**config.mk**
```make
export PLATFORM = asap7
export DESIGN_NAME = uart_rx_engine
export DESIGN_NICKNAME = d
export VERILOG_FILES = /design/src/rtl/uart_rx_engine.sv
export SDC_FILE = /design/constraint.sdc
export NUM_CORES = 1
export LEC_CHECK = 0
export ABC_AREA = 1
export BUFFER_PORTS_ARGS = -buffer_cell BUFx2_ASAP7_75t_R
export CAP_MARGIN = 20
export CORE_UTILIZATION = 50
export CORNER = BC
export CTS_BUF_LIST = BUFx2_ASAP7_75t_R BUFx4_ASAP7_75t_R BUFx8_ASAP7_75t_R
export DETAILED_ROUTE_END_ITERATION = 10
export PLACE_DENSITY_LB_ADDON = 0.25
export SYNTH_ARGS = -nofsm -noshare
export SYNTH_HDL_FRONTEND = slang
export SYNTH_SLANG_ARGS = --single-unit
```
**constraint.sdc**
```tcl
# times in ps, capacitances in fF
create_clock -name clk -period 358 [get_ports clk]
set_input_delay 107.4 -clock clk [delete_from_list [all_inputs] [get_ports clk]]
set_output_delay 107.4 -clock clk [all_outputs]
set_load 2 [all_outputs]
```
**src/rtl/uart_rx_engine.sv**
```systemverilog
// uart_rx_engine
//   UART receive engine. Oversamples the asynchronous serial line using the
//   rx_tick enable and assembles LSB-first frames into parallel words. Each
//   word is offered through a valid/ready handshake, together with its
//   framing and parity status. Frames that arrive while a word is still
//   waiting to be accepted are dropped and reported through overrun.
//
// Ports
//   clk        system clock; all logic runs on its rising edge
//   rst        synchronous reset, active-high
//   rx_tick    oversample enable, one clk wide, OVERSAMPLE pulses per bit
//   rxd        asynchronous serial input, idle high
//   rx_ready   consumer accepts rx_data when rx_valid && rx_ready
//   rx_data    received word
//   rx_valid   word available; held until accepted
//   frame_err  stop bit of the presented word was sampled low
//   parity_err parity mismatch on the presented word (0 when PARITY_EN=0)
//   overrun    at least one frame was lost while rx_valid was held
//   busy       receiver is in any state other than IDLE
module uart_rx_engine #(
    parameter int DATA_BITS  = 8,
    parameter int OVERSAMPLE = 16,
    parameter int PARITY_EN  = 0,
    parameter int PARITY_ODD = 0
) (
    input  logic                 clk,
    input  logic                 rst,
    input  logic                 rx_tick,
    input  logic                 rxd,
    input  logic                 rx_ready,
    output logic [DATA_BITS-1:0] rx_data,
    output logic                 rx_valid,
    output logic                 frame_err,
    output logic                 parity_err,
    output logic                 overrun,
    output logic                 busy
);

    localparam int TW = $clog2(OVERSAMPLE);
    localparam int BW = $clog2(DATA_BITS + 1);

    localparam logic [TW-1:0] T_HALF = TW'(OVERSAMPLE / 2 - 1);
    localparam logic [TW-1:0] T_LAST = TW'(OVERSAMPLE - 1);
    localparam logic [BW-1:0] B_LAST = BW'(DATA_BITS - 1);
    localparam logic          ODD    = (PARITY_ODD != 0);

    typedef enum logic [2:0] {
        IDLE,
        START,
        DATA,
        PARITY,
        STOP,
        BREAK_WAIT
    } state_t;

    state_t                 state;
    logic                   rxd_m;
    logic                   rxd_s;
    logic [TW-1:0]          tcnt;
    logic [BW-1:0]          bcnt;
    logic [DATA_BITS-1:0]   shreg;
    logic                   par_err;

    assign busy = (state != IDLE);

    always_ff @(posedge clk) begin
        if (rst) begin
            state      <= IDLE;
            rxd_m      <= 1'b1;
            rxd_s      <= 1'b1;
            tcnt       <= '0;
            bcnt       <= '0;
            shreg      <= '0;
            par_err    <= 1'b0;
            rx_data    <= '0;
            rx_valid   <= 1'b0;
            frame_err  <= 1'b0;
            parity_err <= 1'b0;
            overrun    <= 1'b0;
        end else begin
            rxd_m <= rxd;
            rxd_s <= rxd_m;

            // Accept first; a word completing in the same cycle below
            // overrides the clear of rx_valid.
            if (rx_valid && rx_ready) begin
                rx_valid <= 1'b0;
                overrun  <= 1'b0;
            end

            if (rx_tick) begin
                case (state)
                    IDLE: begin
                        if (!rxd_s) begin
                            state <= START;
                            tcnt  <= '0;
                        end
                    end
                    START: begin
                        if (tcnt == T_HALF) begin
                            if (rxd_s) begin
                                state <= IDLE;
                            end else begin
                                tcnt    <= '0;
                                bcnt    <= '0;
                                par_err <= 1'b0;
                                state   <= DATA;
                            end
                        end else begin
                            tcnt <= tcnt + TW'(1);
                        end
                    end
                    DATA: begin
                        if (tcnt == T_LAST) begin
                            tcnt  <= '0;
                            shreg <= {rxd_s, shreg[DATA_BITS-1:1]};
                            bcnt  <= bcnt + BW'(1);
                            if (bcnt == B_LAST)
                                state <= (PARITY_EN != 0) ? PARITY : STOP;
                        end else begin
                            tcnt <= tcnt + TW'(1);
                        end
                    end
                    PARITY: begin
                        if (tcnt == T_LAST) begin
                            tcnt    <= '0;
                            par_err <= (((^shreg) ^ rxd_s) != ODD);
                            state   <= STOP;
                        end else begin
                            tcnt <= tcnt + TW'(1);
                        end
                    end
                    STOP: begin
                        if (tcnt == T_LAST) begin
                            tcnt <= '0;
                            // Held, unaccepted word wins; the new one is lost.
                            if (rx_valid && !rx_ready) begin
                                overrun <= 1'b1;
                            end else begin
                                rx_data    <= shreg;
                                frame_err  <= ~rxd_s;
                                parity_err <= par_err;
                                rx_valid   <= 1'b1;
                            end
                            state <= rxd_s ? IDLE : BREAK_WAIT;
                        end else begin
                            tcnt <= tcnt + TW'(1);
                        end
                    end
                    BREAK_WAIT: begin
                        if (rxd_s)
                            state <= IDLE;
                    end
                    default: state <= IDLE;
                endcase
            end
        end
    end

endmodule

```
==> Yosys cells after proc, flatten, opt, wreduce, memory -nomap -nowiden <==
Cells that the tools add are included.
{ "totals": {"memories": 0, "ram_bits": 0, "rom_bits": 0, "output_inout_bits": 13, "word_cells": 81, "regBits": 34, "inputBits": 5, "latch_bits": 0} }
{ "classes": {"n_lt_le_gt_ge": 0, "n_reduce_logical": 16, "shift": 0, "multipliers": 0, "muxes": 32, "n_eq_ne": 16, "n_div": 0, "bitwise_logic": 3, "add_sub_neg": 2} }
{ "op_table": {"columns": ["op", "n"], "rows": [
  ["3-bit two-way mux", 8],
  ["4-bit two-way mux", 6],
  ["3-bit case mux with 6 select lines", 1],
  ["2-bit != test (second input constant)", 8],
  ["1-bit two-way mux", 13],
  ["4-bit case mux with 3 select lines", 1],
  ["5-bit AND reduction", 2],
  ["4-bit by 1-bit adder with 4-bit output (second input constant)", 2],
  ["4-bit by 3-bit == test with 1-bit output (second input constant)", 2],
  ["4-bit case mux with 2 select lines", 1],
  ["8-bit AND reduction", 1],
  ["8-bit parity", 1],
  ["3-bit by 2-bit == test with 1-bit output (second input constant)", 2],
  ["3-bit == test (second input constant)", 2],
  ["3-bit nonzero test", 2],
  ["4-bit == test (second input constant)", 1],
  ["4-bit AND reduction", 1],
  ["2-bit nonzero test", 2],
  ["3-bit by 1-bit == test with 1-bit output (second input constant)", 1],
  ["3-bit logical NOT", 1],
  ["3-bit AND reduction", 1],
  ["3-bit OR reduction", 1],
  ["1-bit logical AND", 2],
  ["2-bit two-way mux", 1],
  ["other kinds (5)", 6]
]} }

==> Longest topological paths before layout <==
{ "logic_depth": {"depth_word": 6, "ltp_mapped": 10, "depth_no_buf": 9} }

==> Worst setup path after synthesis <==
Ideal clock, no wire load.
{ "synth_path": {"kind": "input to register", "from": "input rst", "to": "register frame_err", "setup_time_ps": 14.6, "n_path_buf": 2, "required_time_ps": 343.4, "t_arrival_ps": 210.8, "path_stages": 5, "setup_slack_ps": 132.7, "cell_sequence": "BUFx6f INVx1 BUFx2 OAI21x1 AOI21x1"} }
{ "synth_lines": {"columns": ["item", "line", "rtl"], "rows": [
  ["start: declaration", "27", "input logic rst,"],
  ["end signal: assignment", "141", "frame_err <= ~rxd_s;"],
  ["end: declaration", "33", "output logic frame_err,"]
]} }

==> Worst setup path in the final report <==
{ "layout_path": {"from": "register state[1]", "to": "output busy"} }
{ "layout_between": {"elab_chain_len": 1} }
{ "layout_rtl": {"columns": ["item", "line", "rtl"], "rows": [
  ["start: declaration", "56", "state_t state;"],
  ["start signal: assignment", "119", "state <= (PARITY_EN != 0) ? PARITY : STOP;"],
  ["start signal: assignment", "145", "state <= rxd_s ? IDLE : BREAK_WAIT;"],
  ["3-bit nonzero test", "64", "assign busy = (state != IDLE);"],
  ["end: declaration", "36", "output logic busy"]
]} }
No other way between the ends.

==> results.md <==
- RSZ-0062 raised after global routing: false
- Antenna violation net count after detailed routing: 0
- Worst slew margin: between 50% and 60%
- Max-slew violations: 0
- Post-synthesis compound-gate area fraction: between 30% and 40%
- Clock root buffer: BUFx2
- Post-route DRC: 0
- Crit path required time: 251 ps
- Drt wl/cell: 1.411 µm
- RePlAce Congestion: 0.5344
- Max incr delay on CP: approximately 64 ps
- DP HPWL: 315.8 µm
- Wire length on M2: approximately 190 µm
- Maximum clock rate: 3420 MHz
- N_diodes: 0
- First-pass GRT wire length: about 730 µm
- Post-synthesis instance total: between 200 and 250
- PostCTS Resize Cnt: 0
- Minimum clock period after layout: 292.4 ps
- DR WL M3: 192 µm
- Gr ovfl total: 0
- WP buf/inv: 2
- Slowest cell on crit path: DFFHQNx1
- Lkg Pwr: roughly 19 nW
- Startpoint type of the worst setup path: flip-flop
- Highest net fanout along the worst path: 8
- Sequential area share after synthesis: 34.31%
- WP data arrival: 185 ps
- # nets final: between 200 and 250
- YS warnings: 1
- GR Util All Layers: around 6.3%
- Chip height: slightly below 10 µm
- PortBufs: 17
- Synth Net Count: 234
- Number of failing hold endpoints at the final stage: 0
- Critical path, cell by cell: NAND2x2 -> NOR2x1 -> INVx1 -> BUFx2
- Area growth from synthesis to layout: 8.626%
- Kind of critical path: flip-flop to output port
- Vias per cell: 6.134
- Pwr Density: approximately 8000 mW/mm²
- Min-Delay Endpoint: rxd_s
- Die span in x: about 9.6 µm
- Grt M2 use: 14.79%
- Worst-path clk slew: ~25 ps
- Most Used Layer, Global Route: M2
- Commonest non-fill, non-tap cell in the layout: INVx1
- Maxcap violations: 0
- Slew @ Worst Pin: approximately 150 ps
- Worst Hold Slack: 31.63 ps
- Core area: 55.11 µm²
- Status: finished, final reports clean
- Yosys cell types: 27
- Overall die area: 92.20 µm²
- Simple-gate share of the synthesized area: roughly 20%
- CTS Buffer Depth: 2
- Xor-xnor portion of the synthesized cell area: roughly 4.4%
- Reg2reg start: state[2]
- Post-synthesis adder-cell area fraction: 0%
- Fraction of layout cells with a size suffix above 1: a little over a quarter
- CP endpoint kind: output port
- Total Routed Length: around 420 µm
- H-tree depth: 2
- Later-pin clock latency in the skew report: roughly 38 ps
- Cell Area, Synth: ~29 µm²
- Setup Viol. Count Final: 0
- Initial Util: a little over half
- TritonCTS Buffers: 5
- Fin crit share: about 82%
- Setup TNS: 0 ps
- Drt first-iter violations: 20
- Post-CTS Setup Inserts: 0
- FF-to-FF End: rx_data[1]
- Critical path depth: 4
- Min-delay src: rxd_m
- Syn_area_per_cell: between 0.1 and 0.15 µm²
- Largest family of logic cells by synthesized area: compound AO/OA/AOI/OAI gates
- Leading cell types in the layout, fill and taps excluded: 39 x INVx1, 34 x DFFHQNx1, 32 x AOI21x1, 23 x BUFx2, 22 x OAI21x1
- TritonRoute pass-1 iters: 2
- Worst Setup SP: state[1]
- Pin count of the biggest net entering global routing: 21
- IO Pins: 18
- Placed inst area: ~30 µm²
- Reg2reg path depth: 6
- Max Clock Skew: approximately 3.3 ps
- Maximum VDD drop: 1.737 mV
- Worst Hold Class: flip-flop to flip-flop
- Site row count: 27
- # clock sinks: 34
- M4 usage: about 2.5%
- Hold Path Depth: 1
- M3 Use GR: approximately 11%
- M4 WL: approximately 23 µm
- Vias in the first global route: 1661
- Worst R2R Setup Slack: 116 ps
- Vias: between 1500 and 2000
- CP top delay family: flip-flops
- #FFs+latches synth: 34
- CTS tree: built
- Design Area, Final: 31.39 µm²
- CTS Hold Bufs: 0
==> cells in the mapped netlist <==
master    instances  share of area (%)
XOR2x2            5                2.8
AOI211x1          1               0.61
AO21x2            1               0.35
NAND3x1           6                3.3
NAND2x2           4                2.0
NAND2x1          13                3.9
OR2x2             1               0.30
NOR2x1           12                3.6
AO21x1           10                3.0
AOI21x1          32                 13
INVx4             2               0.61
INVx2             1               0.20
BUFx6f            4                2.0
AND4x2            1               0.40
BUFx2             2               0.50
INVx1            39                5.9
OA21x2           15                5.3
OR4x1             1               0.35
AND4x1            1               0.35
XNOR2x2           3                1.7
NOR2x2            3                1.5
AND2x2            5                1.5
DFFHQNx1         34                 34
BUFx3             4                1.2
NOR3x1            1               0.55
AND3x1            6                1.8
OAI21x1          22                8.9
==> layer usage <==
layer / up-vias / part of all wire (%)
M1: 765 / -
M6: 0 / 0
M4: 14 / 5.5
M2: 999 / 46
M5: 0 / 3.1
M3: 56 / 45
M7: - / 0
==> flip-flops by register name (all words and copies together), names as in the netlist <==
signal	flops
bcnt	4
frame_err	1
overrun	1
par_err	1
parity_err	1
rx_data	8
rx_valid	1
rxd_m	1
rxd_s	1
shreg	8
state	3
tcnt	4
==> logic make-up (layout without fill, tap and decap cells) <==
group                     Yosys count  count (layout)
AOI/OAI and AO/OA                  81              81
DFF                                34              34
buffers and inverters              52              68
xor gates and xnor gates            8               8
and+or+nand+nor                    54              54
==> worst register-to-register path, delay by kind of cell (launching register included) <==
kind | cells | stage delay [ps]
AND/OR/NAND/NOR | 3 | 113
AO/OA/AOI/OAI | 2 | 36
buffers and inverters | 1 | 20
flip-flops | 1 | 60
==> layout make-up <==
| cell class | instances | area, µm² |
|---|---|---|
| Multi-Input combinational cell | 143 | 15.97 |
| Timing Repair Buffer | 18 | 1.327 |
| Inverter | 42 | 1.939 |
| Clock buffer | 7 | 0.6124 |
| Clock inverter | 1 | 0.05832 |
| Fill cell | 302 | 23.72 |
| Tap cell | 54 | 1.575 |
| Sequential cell | 34 | 9.914 |
==> how the worst max path moves through the flow <==
stage | to | slack (ps)
4_1_cts | busy | 65
3_3_place_gp | rx_data[0] | 101
2_1_floorplan | frame_err | 133
5_1_grt | busy | 56
6_report | busy | 66
3_5_place_dp | rx_data[1] | 98
==> per-stage QoR <==
step / utilization, % / total power [mW] / worst slack [ps] / instances
3_5_place_dp: 55.74 / 0.1763 / 97.85 / 291
3_3_place_gp: 55.74 / 0.1762 / 100.7 / 291
2_1_floorplan: - / 0.1738 / 132.7 / 229
5_1_grt: 56.96 / 0.2630 / 56.14 / 299
4_1_cts: 56.96 / 0.2573 / 64.81 / 299
6_report: 56.96 / 0.2558 / 65.64 / 299
==> power breakdown <==
group	internal (mW)	leakage (nW)	switching, mW
clock	0.0358	0.446	0.0496
combinational	0.00858	13.0	0.0173
sequential	0.143	5.55	0.00149
Power figures use the tool's default switching activity.
